`src/rtl/ifq_multi_if.sv`:
```
// Fetch-queue bus: icache request/return on one side, dispatch slots on the other.
// "master" is the fetch queue; "slave" is the icache/dispatch environment.
interface ifq_multi_if #(
  parameter int ADDR_W     = 32,
  parameter int INST_W     = 32,
  parameter int LINE_INSTS = 4,
  parameter int DISP_W     = 2
);
  logic [ADDR_W-1:0]               icache_pcin;
  logic                            icache_ren;
  logic                            icache_abort;
  logic [LINE_INSTS*INST_W-1:0]    icache_dout;
  logic                            icache_dout_valid;
  logic [DISP_W*INST_W-1:0]        dispatch_inst;
  logic [DISP_W-1:0]               dispatch_valid;
  logic [ADDR_W-1:0]               dispatch_pcout_plus4;
  logic                            dispatch_empty;
  logic [$clog2(DISP_W+1)-1:0]     dispatch_ren_cnt;
  logic [ADDR_W-1:0]               dispatch_branch_addr;
  logic                            dispatch_branch_valid;

  modport master (
    output icache_pcin, icache_ren, icache_abort,
    output dispatch_inst, dispatch_valid, dispatch_pcout_plus4, dispatch_empty,
    input  icache_dout, icache_dout_valid,
    input  dispatch_ren_cnt, dispatch_branch_addr, dispatch_branch_valid
  );
  modport slave (
    input  icache_pcin, icache_ren, icache_abort,
    input  dispatch_inst, dispatch_valid, dispatch_pcout_plus4, dispatch_empty,
    output icache_dout, icache_dout_valid,
    output dispatch_ren_cnt, dispatch_branch_addr, dispatch_branch_valid
  );
endinterface

```
`src/rtl/ifq_multi.sv`:
```
// Instruction fetch queue: DEPTH-line circular buffer fed by whole icache lines,
// up to DISP_W instructions per cycle to dispatch, same-cycle bypass when empty.
module ifq_multi_slot #(
  parameter int INST_W     = 32,
  parameter int LINE_INSTS = 4,
  parameter int DEPTH      = 4,
  parameter int LANE       = 0
) (
  input  logic                                       vld_i,
  input  logic                                       byp_i,
  input  logic [$clog2(DEPTH*LINE_INSTS)-1:0]        rptr_i,
  input  logic [LINE_INSTS-1:0][INST_W-1:0]          line_i,
  input  logic [DEPTH-1:0][LINE_INSTS-1:0][INST_W-1:0] mem_i,
  output logic [INST_W-1:0]                          inst_o
);
  localparam int OFF_W = $clog2(LINE_INSTS);
  localparam int IW    = $clog2(DEPTH*LINE_INSTS);
  logic [IW-1:0] idx;

  // index wraps modulo the buffer, so line and buffer wrap come for free
  assign idx = rptr_i + IW'(LANE);
  assign inst_o = !vld_i ? '0 :
                  byp_i  ? line_i[idx[OFF_W-1:0]] :
                           mem_i[idx[IW-1:OFF_W]][idx[OFF_W-1:0]];
endmodule

module ifq_multi #(
  parameter int ADDR_W     = 32,
  parameter int INST_W     = 32,
  parameter int LINE_INSTS = 4,
  parameter int DEPTH      = 4,
  parameter int DISP_W     = 2
) (
  input  logic        clk,
  input  logic        reset_n,
  ifq_multi_if.master ifq
);
  localparam int OFF_W = $clog2(LINE_INSTS);
  localparam int LN_W  = $clog2(DEPTH);
  localparam int WP    = LN_W + 1;
  localparam int RP    = LN_W + OFF_W + 1;
  localparam logic [RP-1:0] DISP_R = RP'(DISP_W);

  typedef enum logic {IDLE, WAIT} st_t;
  st_t st_q, st_d;
  logic [WP-1:0]     wptr_q, wptr_d;
  logic [RP-1:0]     rptr_q, rptr_d;
  logic [ADDR_W-1:0] pcin_q, pcin_d, pcout_q, pcout_d;
  logic [DEPTH-1:0][LINE_INSTS-1:0][INST_W-1:0] mem_q;
  logic [LINE_INSTS-1:0][INST_W-1:0] line;
  logic [DISP_W-1:0][INST_W-1:0]     slot;
  logic [DISP_W-1:0] vld;
  logic [WP-1:0] lines_used;
  logic [RP-1:0] inst_count, room, avail, take, cnt_ext;
  logic br, wr, byp, ren, abort;

  assign line       = ifq.icache_dout;
  assign br         = ifq.dispatch_branch_valid;
  assign lines_used = wptr_q - rptr_q[RP-1:OFF_W];
  // after a redirect rptr sits mid-line in a line not yet written: nothing buffered
  assign inst_count = (lines_used == '0) ? '0 : ({wptr_q, {OFF_W{1'b0}}} - rptr_q);
  assign wr         = (st_q == WAIT) && ifq.icache_dout_valid && !br;
  assign byp        = wr && (inst_count == '0);
  assign room       = RP'(LINE_INSTS) - RP'(rptr_q[OFF_W-1:0]);
  assign cnt_ext    = RP'(ifq.dispatch_ren_cnt);

  always_comb begin
    avail = '0;
    if (!br) begin
      if (byp) avail = (room < DISP_R) ? room : DISP_R;
      else     avail = (inst_count < DISP_R) ? inst_count : DISP_R;
    end
    take = (cnt_ext < avail) ? cnt_ext : avail;
    for (int i = 0; i < DISP_W; i++) vld[i] = RP'(i) < avail;
  end

  always_comb begin
    st_d    = st_q;
    wptr_d  = wptr_q;
    rptr_d  = rptr_q + take;
    pcin_d  = pcin_q;
    pcout_d = pcout_q + ADDR_W'({take, 2'b00});
    ren     = 1'b0;
    abort   = 1'b0;
    case (st_q)
      IDLE: if (!br && lines_used < WP'(DEPTH)) begin
        ren  = 1'b1;
        st_d = WAIT;
      end
      WAIT: if (br) abort = 1'b1;
      else begin
        ren = 1'b1;
        if (ifq.icache_dout_valid) begin
          wptr_d = wptr_q + WP'(1);
          pcin_d = pcin_q + ADDR_W'(LINE_INSTS*4);
          if (!(lines_used + WP'(1) < WP'(DEPTH))) st_d = IDLE;
        end
      end
      default: st_d = IDLE;
    endcase
    if (br) begin
      st_d    = IDLE;
      wptr_d  = '0;
      rptr_d  = RP'(ifq.dispatch_branch_addr[OFF_W+1:2]);
      pcin_d  = {ifq.dispatch_branch_addr[ADDR_W-1:OFF_W+2], {(OFF_W+2){1'b0}}};
      pcout_d = {ifq.dispatch_branch_addr[ADDR_W-1:2], 2'b00};
    end
  end

  always_ff @(posedge clk or negedge reset_n) begin
    if (!reset_n) begin
      st_q    <= IDLE;
      wptr_q  <= '0;
      rptr_q  <= '0;
      pcin_q  <= '0;
      pcout_q <= '0;
    end else begin
      st_q    <= st_d;
      wptr_q  <= wptr_d;
      rptr_q  <= rptr_d;
      pcin_q  <= pcin_d;
      pcout_q <= pcout_d;
    end
  end

  always_ff @(posedge clk) begin
    if (wr) mem_q[wptr_q[WP-2:0]] <= line;
  end

  for (genvar g = 0; g < DISP_W; g++) begin : g_slot
    ifq_multi_slot #(.INST_W(INST_W), .LINE_INSTS(LINE_INSTS), .DEPTH(DEPTH), .LANE(g)) u_slot (
      .vld_i (vld[g]),
      .byp_i (byp),
      .rptr_i(rptr_q[RP-2:0]),
      .line_i(line),
      .mem_i (mem_q),
      .inst_o(slot[g])
    );
  end

  // IDLE with room requests combinationally, so hold it off while in reset
  assign ifq.icache_ren           = ren && reset_n;
  assign ifq.icache_abort         = abort && reset_n;
  assign ifq.icache_pcin          = pcin_q;
  assign ifq.dispatch_inst        = slot;
  assign ifq.dispatch_valid       = vld;
  assign ifq.dispatch_empty       = (avail == '0);
  assign ifq.dispatch_pcout_plus4 = pcout_q + ADDR_W'(4);
endmodule
```
`src/flat_wrapper.sv`:
```
// flat-port wrapper written by rule: the top's interface ports become plain ports
module ifq_multi_flat 
#(
  parameter int ADDR_W     = 32,
  parameter int INST_W     = 32,
  parameter int LINE_INSTS = 4,
  parameter int DEPTH      = 4,
  parameter int DISP_W     = 2
)
  (clk, reset_n, ifq_icache_pcin, ifq_icache_ren, ifq_icache_abort, ifq_dispatch_inst, ifq_dispatch_valid, ifq_dispatch_pcout_plus4, ifq_dispatch_empty, ifq_icache_dout, ifq_icache_dout_valid, ifq_dispatch_ren_cnt, ifq_dispatch_branch_addr, ifq_dispatch_branch_valid);
  ifq_multi_if #(.ADDR_W(ADDR_W), .INST_W(INST_W), .LINE_INSTS(LINE_INSTS), .DISP_W(DISP_W)) ifq_i ();
  input  logic clk;
  input  logic reset_n;
  output wire logic [$bits(ifq_i.icache_pcin)-1:0] ifq_icache_pcin;
  output wire logic [$bits(ifq_i.icache_ren)-1:0] ifq_icache_ren;
  output wire logic [$bits(ifq_i.icache_abort)-1:0] ifq_icache_abort;
  output wire logic [$bits(ifq_i.dispatch_inst)-1:0] ifq_dispatch_inst;
  output wire logic [$bits(ifq_i.dispatch_valid)-1:0] ifq_dispatch_valid;
  output wire logic [$bits(ifq_i.dispatch_pcout_plus4)-1:0] ifq_dispatch_pcout_plus4;
  output wire logic [$bits(ifq_i.dispatch_empty)-1:0] ifq_dispatch_empty;
  input wire logic [$bits(ifq_i.icache_dout)-1:0] ifq_icache_dout;
  input wire logic [$bits(ifq_i.icache_dout_valid)-1:0] ifq_icache_dout_valid;
  input wire logic [$bits(ifq_i.dispatch_ren_cnt)-1:0] ifq_dispatch_ren_cnt;
  input wire logic [$bits(ifq_i.dispatch_branch_addr)-1:0] ifq_dispatch_branch_addr;
  input wire logic [$bits(ifq_i.dispatch_branch_valid)-1:0] ifq_dispatch_branch_valid;
  assign ifq_icache_pcin = ifq_i.icache_pcin;
  assign ifq_icache_ren = ifq_i.icache_ren;
  assign ifq_icache_abort = ifq_i.icache_abort;
  assign ifq_dispatch_inst = ifq_i.dispatch_inst;
  assign ifq_dispatch_valid = ifq_i.dispatch_valid;
  assign ifq_dispatch_pcout_plus4 = ifq_i.dispatch_pcout_plus4;
  assign ifq_dispatch_empty = ifq_i.dispatch_empty;
  assign ifq_i.icache_dout = ifq_icache_dout;
  assign ifq_i.icache_dout_valid = ifq_icache_dout_valid;
  assign ifq_i.dispatch_ren_cnt = ifq_dispatch_ren_cnt;
  assign ifq_i.dispatch_branch_addr = ifq_dispatch_branch_addr;
  assign ifq_i.dispatch_branch_valid = ifq_dispatch_branch_valid;
  ifq_multi #(.ADDR_W(ADDR_W), .INST_W(INST_W), .LINE_INSTS(LINE_INSTS), .DEPTH(DEPTH), .DISP_W(DISP_W)) u_core (.clk(clk), .reset_n(reset_n), .ifq(ifq_i));
endmodule
```
`config.mk`:
```
export PLATFORM = ihp-sg13g2
export DESIGN_NAME = ifq_multi_flat
export DESIGN_NICKNAME = d
export VERILOG_FILES = /design/src/rtl/ifq_multi_if.sv /design/src/rtl/ifq_multi.sv /design/src/flat_wrapper.sv
export SDC_FILE = /design/constraint.sdc
export NUM_CORES = 1
export LEC_CHECK = 0
export BUFFER_PORTS_ARGS = -buffer_cell sg13g2_buf_2
export CORE_AREA = 18 18 356 359
export DETAILED_ROUTE_END_ITERATION = 12
export DIE_AREA = 0 0 374 377
export PLACE_DENSITY = 0.75
export SETUP_SLACK_MARGIN = 0.15
export SYNTH_ARGS = -nofsm -noshare
export SYNTH_HDL_FRONTEND = slang
export SYNTH_SLANG_ARGS = --single-unit
```
`constraint.sdc`:
```
create_clock -name clk -period 4.2 [get_ports clk]
set_clock_uncertainty 0.2 [all_clocks]
set_input_delay 0.21 -clock clk [delete_from_list [all_inputs] [get_ports clk]]
set_output_delay 0.21 -clock clk [all_outputs]
set_load 0.03 [all_outputs]
```
==> metrics, run 1 <==
status finished with violations; failing checks fanout limit; gr ovfl total 0; CTS tree done; Clock Sinks 579; I/O Pins between 200 and 300; routed len/inst between 30 and 40 µm; Synth Flop Type dfrbpq_1; hold path start u_core.mem_q[402]; global-route wire length before repair approximately 200000 µm; hold_ws around 130 ps; clock power share 26.4%; share of power burned in registers roughly half; Placer Congestion ~0.52; Yosys top cell area share 45.6%; Antenna diodes 0; CP arrival around 3200 ps; WS Path Type reg -> out; num tapcells 0; delay-heaviest family, CP buffers and inverters; RSZ-0062 raised after global routing no; Clk Latency, worst-skew pair approximately 380 ps; synth cell count leaders mux2_1 (608), dfrbpq_1 (579), buf_1 (333), mux4_1 (319), nand2_1 (169); Syn Area/Cell about 23 µm²; H-tree levels 4; Routed Antenna Nets 0; Core ar. ~110000 µm²; final net count 3845; final worst-path setup slack around 630 ps; Synth Register Bits 579; count of cell types in the netlist 40; WP depth 11; Worst VDD drop approximately 5.6 mV; floorplan row count 89; routed wire length around 130000 µm; Total Routing Usage GR 12.1%; P&R area growth vs syn 20.3%; Yosys Warn Count 1; fraction of layout cells with a size suffix above 1 between 10% and 20%; R2R Setup Slk roughly 1400 ps; DIE AREA 141000 µm²; Worst Hold End u_core.mem_q[402]; Resized Gates After CTS 0; Seq/Total Area, Yosys a little under half; hpwl dp a little over 100000 µm; CTS buffer count 90; dpl ws between 1000 and 1500 ps; critical-path cell list buf_2 -> buf_1 -> buf_1 -> buf_1 -> buf_1 -> buf_1 -> mux4_1 -> mux4_1 -> nand2_1 -> a21oi_1 -> buf_2; max incr delay on CP about 410 ps; largest net degree at the start of global routing 17; max-fanout violation count 1; Core Util, Final 65.9%; P per Cell Area approximately 260 nW/µm²; Startpoint Class flop; largest area contributor in the netlist dfrbpq_1; Die Ht approximately 380 µm; Initial DRC Count around 1300; combinational power share 22.8%; Max stage delay cell, worst path buf_1; Leak Pwr around 3000 nW; CP max FO 8; clock-pin slew on the worst setup and hold paths around 30 ps; Int Power between 0.015 and 0.02 W; DR vias roughly 24000; initial antenna violation count 0; Reg-to-Reg End u_core.pcout_q[20]; IO buf count 290; crit-path most repeated cell buf_1; CTS max path bufs 3; fill cell total of the finished layout 4926; Pins Over Slew Limit 0; Tcrit/Tclk final ~85%; vias in the first global route 25900; Initial Util 54.8%; Hold Crit Class reg -> reg; minimum clock period 3570 ps; Die Width about 370 µm; count leader, synth mux2_1; CP Capture Type primary output; Cells after Synth between 2000 and 3000; worst slew pin tran 956 ps; WP buf/inv 7; DR pass1 iterations 5; Sw Ratio 22.0%; Synth Cell Area around 62000 µm²; max cap viols 0; Synth area leaders dfrbpq_1 (46%), mux4_1 (20%), mux2_1 (18%), buf_1 (3.9%), nand2_1 (2.0%); # setup viols final 0; R2R depth 11; Rel. slew slack between 60% and 70%; sw power ~0.0042 W; Final Hold Violating Endpoints 0; drc violations 0; worst path required time 3790 ps; Clock Root Buffer buf_16; Worst R2R Start u_core.rptr_q[2]; worst hold path depth 1; setup tns final 0 ps; post-DR vias/cell around 6.6; fmax between 200 and 300 MHz
## area by class of cell
class / instances / area [µm²] / area share [%]
inverter: 27 / 147 / 0.196
clock buffer: 98 / 4450 / 5.94
multi-input combinational: 1706 / 30500 / 40.8
timing repair buffer: 757 / 7610 / 10.2
sequential: 579 / 28400 / 37.9
tie: 518 / 3760 / 5.02
## cells by family (layout without fill, tap and decap cells)
logic type      after synthesis  count (layout)  synth area share (%)
mux                         927             927                  37.3
flops                       579             579                  45.6
simple gates                529             529                  7.23
buf+inv                     426             882                  5.35
compound gates              165             165                  2.58
xor+xnor                     85              85                  1.98
other cells                   2             518                0.0233
## power by group through the flow
stage | Combinational, W | Sequential, W | Clock (W)
floorplan | 0.00340 | 0.00958 | 0
global placement | 0.00419 | 0.00975 | 0
detailed placement | 0.00426 | 0.00983 | 0
CTS | 0.00439 | 0.00978 | 0.00511
global route | 0.00470 | 0.00989 | 0.00531
finish | 0.00441 | 0.00979 | 0.00510
## layout by cell type, fill, tap and decap left out, drive strengths merged, types with 6 or more instances in the layout
master,instances
buf,690
mux2,608
dfrbpq,579
tiehi,512
mux4,319
nand2,171
dlygate4sd3,165
nor2,157
a21oi,74
o21ai,66
nor3,63
xnor2,52
xor2,33
nand3,32
inv,27
nor4,24
and2,18
nand2b,15
a221oi,15
nand4,14
or2,8
and4,7
nor2b,7
tielo,6
## metrics by stage
step           total power [W]  instances  instance area [µm²]
4_1_cts                 0.0193       3682                74800
6_report                0.0193       3685                74900
2_1_floorplan           0.0130       3229                66000
3_5_place_dp            0.0141       3422                67700
5_1_grt                 0.0199       3685                74900
3_3_place_gp            0.0139       3421                67700
## sequential cells by signal, summed over array words and instances, names as in the netlist
| signal | cells |
|---|---|
| u_core.ifq.icache_pcin | 28 |
| u_core.wptr_q | 3 |
| u_core.rptr_q | 5 |
| u_core.mem_q | 512 |
| u_core.pcout_q | 30 |
| u_core.st_q | 1 |
## layer usage
metal | routed length [µm] | track usage (%) | vias up | part of all wire (%)
Metal1 | - | - | 12100 | -
Metal5 | 0 | 0 | - | 0
Metal3 | 59700 | 19.5 | 578 | 44
Metal4 | 4270 | 0.373 | 0 | 3.2
Metal2 | 71000 | 29.5 | 11700 | 53
## timing repair
action,4_1_cts,5_1_grt
hold endpoints to repair,576,6
hold buffers,162,3
setup buffers,0,0
endpoints found under the setup margin,0,0
## worst max path at each step
| stage | start | end | slack [ps] |
|---|---|---|---|
| 4_1_cts | u_core.rptr_q[2] | ifq_dispatch_inst[25] | 620 |
| 2_1_floorplan | u_core.rptr_q[1] | ifq_dispatch_inst[54] | 2140 |
| 5_1_grt | u_core.wptr_q[1] | ifq_dispatch_inst[38] | 200 |
| 3_5_place_dp | u_core.rptr_q[2] | ifq_dispatch_inst[25] | 1020 |
| 3_3_place_gp | u_core.rptr_q[2] | ifq_dispatch_inst[24] | 1070 |
| 6_report | u_core.rptr_q[2] | ifq_dispatch_inst[25] | 630 |
(Power assumes the default switching activity.)
==> run 2: changes to the inputs <==
--- a/config.mk
+++ b/config.mk
@@ -9,6 +9,7 @@
 export CORE_AREA = 18 18 356 359
 export DETAILED_ROUTE_END_ITERATION = 12
 export DIE_AREA = 0 0 374 377
+export MAX_ROUTING_LAYER = Metal4
 export PLACE_DENSITY = 0.75
 export SETUP_SLACK_MARGIN = 0.15
 export SYNTH_ARGS = -nofsm -noshare
==> metrics, run 2 (same netlist as run 1, synthesis figures left out) <==
Max stage delay cell, worst path nand2b_1; Final Hold Violating Endpoints 0 (unchanged); vias in the first global route 26000 (+0.72%); Leak Pwr 3010 nW (about the same); overall power 0.0193 W (about the same); P&R area growth vs syn 20.2% (about the same); final worst-path setup slack 643 ps (+14.8 ps); Rel. slew slack 61.0% (-0.86 points); status finished with violations; setup tns final 0 ps (unchanged); CP Capture Type primary output; fraction of layout cells with a size suffix above 1 11.9% (about the same); Initial DRC Count 1284 (-3.5%); routed wire length 135000 µm (about the same); minimum clock period 3560 ps (-14.8 ps); Initial Util 54.8% (unchanged); max cap viols 0 (unchanged); routed len/inst 36.6 µm (about the same); worst path required time 3790 ps (about the same); Placed Cells incl. Taps 3422 (unchanged); Hold Crit Class in -> reg; most frequent cells in the layout mux2_1 (608), dfrbpq_1 (579), tiehi (512); critical-path cell list buf_2 -> buf_1 -> nor3_1 -> and2_1 -> a22oi_1 -> a221oi_1 -> nand2b_1 -> buf_1 -> buf_1 -> nor4_1 -> buf_2; fmax 281 MHz (+0.42%); H-tree levels 4 (unchanged); CP max FO 8 (unchanged); Cell Area, Placed 67700 µm² (unchanged); CTS max path bufs 3 (unchanged); Core ar. 114000 µm² (unchanged); WS Path Type reg -> out; clock-pin slew on the worst setup and hold paths 30 ps (about the same); CTS tree done; RSZ-0062 raised after global routing no; max incr delay on CP 430 ps (+20 ps); postcts setup bufs 0 (unchanged); P per Cell Area 258 nW/µm² (about the same); global-route wire length before repair 202000 µm (+0.25%); Total Routing Usage GR 16.7% (+4.6 points); num tapcells 0 (unchanged); max-fanout violation count 1 (unchanged); crit-path most repeated cell buf_1; Worst VDD drop 5.63 mV (+0.18%); Clk Latency, worst-skew pair 340 ps (-40 ps); Tcrit/Tclk final 84.7% (-0.35 points); worst slew pin tran 977 ps (+21.6 ps); final net count 3842 (-0.078%); Pins Over Slew Limit 0 (unchanged); Startpoint Class flop; DR pass1 iterations 5 (unchanged); Die Width 374 µm (unchanged); fin area 74800 µm² (about the same); fill cell total of the finished layout 4929 (+0.061%); Clock Sinks 579 (unchanged); Placer Congestion 0.641 (+24%); gr ovfl total 0 (unchanged); DIE AREA 141000 µm² (unchanged); IO buf count 290 (unchanged); initial antenna violation count 0 (unchanged); dpl ws 1020 ps (unchanged); Clock Root Buffer buf_16; drc violations 0 (unchanged); DR vias 24300 (-0.25%); Die Ht 377 µm (unchanged); Post-Layout Cell Count 3682 (-0.081%); CTS buffer count 90 (unchanged); # setup viols final 0 (unchanged); post-DR vias/cell 6.60 (-0.17%); Antenna diodes 0 (unchanged); largest net degree at the start of global routing 17 (unchanged); I/O Pins 299 (unchanged); CP arrival 3150 ps (about the same); max reg flops 512 (unchanged); commonest non-fill, non-tap cell in the layout mux2_1; floorplan row count 89 (unchanged); hpwl dp 101000 µm (unchanged); failing checks fanout limit; Routed Antenna Nets 0 (unchanged)
run 2: cell types whose count changed in the layout (fill, tap and decap cells not counted), sizes merged:
cell         previous run  this run
dlygate4sd3           165       162
run 2: stage by stage:
step                hold WS, ps  util, %
finish                     78.1     65.9
global route               54.7     65.9
CTS                        10.6     65.9
detailed placement          120     59.6
global placement            118     59.6
floorplan                   107        -
run 2: worst paths after layout:
kind | endpoint | depth (start not counted) | startpoint | slack, ps
worst min register to register | u_core.mem_q[369] | 1 | u_core.mem_q[369] | 130
worst max-delay path | ifq_dispatch_inst[33] | 11 | u_core.rptr_q[2] | 640
max in group asynchronous | u_core.rptr_q[4] | 6 | reset_n | 2620
min in group asynchronous | u_core.pcout_q[16] | 2 | reset_n | 250
worst max register to register | u_core.pcout_q[20] | 11 | u_core.rptr_q[2] | 1350
worst min-delay path | u_core.ifq.icache_pcin[6] | 3 | ifq_dispatch_branch_valid | 80
run 2: power breakdown:
part / switching (W) / internal [W]
registers: 0.000667 / 0.00913
logic: 0.00186 / 0.00254
clock network: 0.00171 / 0.00339
run 2: worst max-delay path, delay by kind of cell (launching register included):
kind                   cells  cell delay (ps)
buffers and inverters      5             1220
and+or+nand+nor            4             1020
AOI/OAI and AO/OA          2              280
DFF                        1              280
run 2: area by class of cell:
| type | count | area [µm²] | area share [%] |
|---|---|---|---|
| multi-input combinational | 1706 | 30500 | 40.8 |
| sequential | 579 | 28400 | 37.9 |
| timing repair buffer | 754 | 7560 | 10.1 |
| clock buffer | 98 | 4450 | 5.94 |
| tie | 518 | 3760 | 5.03 |
| inverter | 27 | 147 | 0.196 |
run 2: routing by layer:
layer   part of all wire, %  routed length [µm]  vias up  GRT usage (%)
Metal4                  2.6                3530        0          0.397
Metal2                   53               71600    11700           29.5
Metal1                    -                   -    12100              -
Metal5                    0                   0        -              -
Metal3                   44               59700      534           19.5
run 2: what timing repair did:
action,4_1_cts,5_1_grt
endpoints found under the hold margin,576,0
hold buffers,162,0
gates resized for setup,0,0
==> run 3: changes to the inputs <==
--- a/config.mk
+++ b/config.mk
@@ -5,12 +5,13 @@
 export SDC_FILE = /design/constraint.sdc
 export NUM_CORES = 1
 export LEC_CHECK = 0
+export ABC_AREA = 1
 export BUFFER_PORTS_ARGS = -buffer_cell sg13g2_buf_2
-export CORE_AREA = 18 18 356 359
+export CORE_AREA = 18 18 357 360
 export DETAILED_ROUTE_END_ITERATION = 12
-export DIE_AREA = 0 0 374 377
+export DIE_AREA = 0 0 375 378
 export MAX_ROUTING_LAYER = Metal4
-export PLACE_DENSITY = 0.75
+export PLACE_DENSITY = 0.78
 export SETUP_SLACK_MARGIN = 0.15
 export SYNTH_ARGS = -nofsm -noshare
 export SYNTH_HDL_FRONTEND = slang
==> constraint.sdc (replaced) <==
create_clock -name clk -period 3.1 [get_ports clk]
set_clock_uncertainty 0.2 [all_clocks]
set_input_delay 0.155 -clock clk [delete_from_list [all_inputs] [get_ports clk]]
set_output_delay 0.155 -clock clk [all_outputs]
set_load 0.03 [all_outputs]
==> metrics, run 3 <==
CTS max path bufs 3 (unchanged); Pins Over Slew Limit 0 (unchanged); Metal4 routed WL 14200 µm (+300%); clock power share 26.2% (-0.2 points); most frequent cells in the layout o21ai_1 (970), nand2_1 (818), dfrbpq_1 (579); post-DR vias/cell 6.37 (-3.5%); fmax 349 MHz; Rel. slew slack 72.3% (+11 points); RSZ-0062 raised after global routing yes; max cap viols 0 (unchanged); Antenna diodes 0 (unchanged); Sw Ratio 25.4% (+3.4 points); synth cell count leaders o21ai_1 (970), nand2_1 (820), dfrbpq_1 (579), a21oi_1 (578), inv_1 (449); worst hold path depth 2 (-1); vias in the first global route 35600 (+37%); P&R area growth vs syn 24.6%; Metal3 routed WL 72000 µm (+21%); IO buf count 290 (unchanged); Die Width 375 µm (+0.27%); DR pass1 iterations 5 (unchanged); Sequential Area 28400 µm² (unchanged); CP Capture Type flop; Cells after Synth 4663 (+72%); gr ovfl total 0 (unchanged); failing checks fanout limit; DR vias 37800 (+56%); num tapcells 0 (unchanged); CP max FO 5 (-3); Syn Area/Cell 13.5 µm² (-41%); Die Ht 378 µm (+0.27%); Synth Flop Type dfrbpq_1; CTS buffer count 90 (unchanged); initial antenna violation count 0 (unchanged); Worst VDD drop 19.0 mV (+240%); R2R depth 19 (+8); global-route wire length before repair 250000 µm (+24%); count leader, synth o21ai_1; hpwl dp 125000 µm (+24%); CP arrival 2890 ps (-260 ps); Synth Cell Area 62800 µm² (+0.90%); Yosys Warn Count 1 (unchanged); hold path start u_core.mem_q[325]; fill cell total of the finished layout 5748 (+17%); Core ar. 115000 µm² (+1.4%); Int Power 0.0197 W (+31%); fraction of layout cells with a size suffix above 1 9.61% (-2.3 points); DIE AREA 142000 µm² (+0.53%); clock-pin slew on the worst setup and hold paths 20 ps (about the same); worst path required time 3120 ps (-670 ps); max reg flops 512 (unchanged); footprint of the multi-input gates 28900 µm² (-5.3%); I/O Pins 299 (unchanged); routed len/inst 27.8 µm (-24%); Clock Root Buffer buf_16; Tcrit/Tclk final 92.5%; wl on Metal2 78700 µm (+9.9%); Startpoint Class flop; Hold Crit Class reg -> reg; Clk Latency, worst-skew pair 340 ps (about the same); routed wire length 165000 µm (+22%); CTS tree done; Initial Util 54.5% (-0.27 points); count of cell types in the netlist 32 (-20%); max-fanout violation count 1 (unchanged); share of power burned in registers 52.8% (+2.0 points); Worst Hold End u_core.mem_q[325]; drc violations 0 (unchanged); commonest non-fill, non-tap cell in the layout o21ai_1; max layer used Metal4; Clock Sinks 579 (unchanged); sw power 0.00671 W (+58%); Worst R2R Start u_core.wptr_q[1]; minimum clock period 2870 ps; Routed Antenna Nets 0 (unchanged); R2R Setup Slk 230 ps (-1120 ps); largest area contributor in the netlist dfrbpq_1; largest net degree at the start of global routing 17 (unchanged); Reg-to-Reg End u_core.pcout_q[28]; H-tree levels 4 (unchanged); setup tns final 0 ps (unchanged); P per Cell Area 338 nW/µm² (+31%); status finished with violations; Total Routing Usage GR 20.2% (+3.5 points); # setup viols final 0 (unchanged); Leak Pwr 2760 nW (-8.2%); Placer Congestion 0.667 (+4.0%); Yosys top cell area share 45.2% (-0.40 points); overall power 0.0264 W (+37%); Initial DRC Count 2854 (+120%); WS Path Type reg -> reg; floorplan row count 90 (+1.1%); final net count 6101 (+59%); Synth area leaders dfrbpq_1 (45%), o21ai_1 (14%), nand2_1 (9.5%), a21oi_1 (8.4%), buf_1 (4.6%); combinational power share 21.0% (-1.8 points); Seq/Total Area, Yosys 45.2% (-0.40 points); worst slew pin tran 695 ps (-283 ps); Final Hold Violating Endpoints 0 (unchanged); Synth Register Bits 579 (unchanged); Core Util, Final 67.9% (+2.0 points)
==> run 3: logic make-up after synthesis <==
logic type | count (synthesis) | synth area share [%]
xor+xnor | 42 | 0.971
flops | 579 | 45.2
other cells | 2 | 0.0231
simple gates | 1397 | 18.2
buf+inv | 866 | 8.89
compound gates | 1777 | 26.7
==> run 3: power groups by stage <==
stage | Combinational [W] | Clock [W] | Sequential, W
finish | 0.00555 | 0.00693 | 0.0139
global route | 0.00611 | 0.00722 | 0.0141
CTS | 0.00537 | 0.00694 | 0.0139
detailed placement | 0.00516 | 0 | 0.0140
global placement | 0.00500 | 0 | 0.0139
floorplan | 0.00365 | 0 | 0.0137
==> run 3: stage by stage <==
stage	setup WS (ps)	instances	hold slack [ps]	cell area [µm²]
finish	233	5941	86.5	78200
global route	46.1	5941	97.1	78200
CTS	107	5927	88.5	77900
detailed placement	225	5660	81.0	70600
global placement	322	5660	77.2	70600
floorplan	617	5179	52.0	66500
==> run 3: worst max-delay path by stage <==
stage,from,to,slack [ps]
final,u_core.wptr_q[1],u_core.pcout_q[28],230
after global routing,u_core.wptr_q[0],u_core.pcout_q[15],50
after CTS,u_core.rptr_q[1],ifq_dispatch_inst[50],110
after detailed placement,u_core.wptr_q[0],u_core.pcout_q[15],220
after global placement,u_core.wptr_q[0],u_core.pcout_q[19],320
after floorplan,u_core.ifq.icache_pcin[4],u_core.ifq.icache_pcin[31],620
==> run 3: layout make-up <==
| type | instances | area share [%] |
|---|---|---|
| inverters | 450 | 3.15 |
| flip-flops and latches | 579 | 36.3 |
| repair buffers | 1080 | 13.1 |
| clock buffers | 98 | 5.68 |
| tie cells | 518 | 4.81 |
| multi-input cells | 3216 | 37.0 |
==> run 3: worst max-delay path, cell delays in order, from the launching register on <==
cell      delay (ps)
dfrbpq_1         200
inv_1            100
nand2_1           90
a21oi_1          100
xnor2_1          150
nand2b_2         100
nor2_2           140
nand2_1           80
nand2_1           70
nand2_2           70
nor2_2           110
xor2_1           150
nand2_1          110
nand2_2           90
nand4_1          260
nor2b_1          290
nand3_1          180
nand2b_1          70
nand3_1          100
nand2_1           70
==> run 3: repair_timing <==
item                                    CTS  global route
endpoints found under the hold margin   581             0
hold buffers                            167             0
pin swaps                                 2            11
setup buffers                             2            14
endpoints found under the setup margin   60            74
gates resized for setup                  34           100
==> run 3: metal layers <==
metal	global-route usage [%]	vias to the layer above
Metal1	-	18300
Metal2	35.9	17400
Metal3	22.9	2090
Metal4	1.04	0
Metal5	-	-
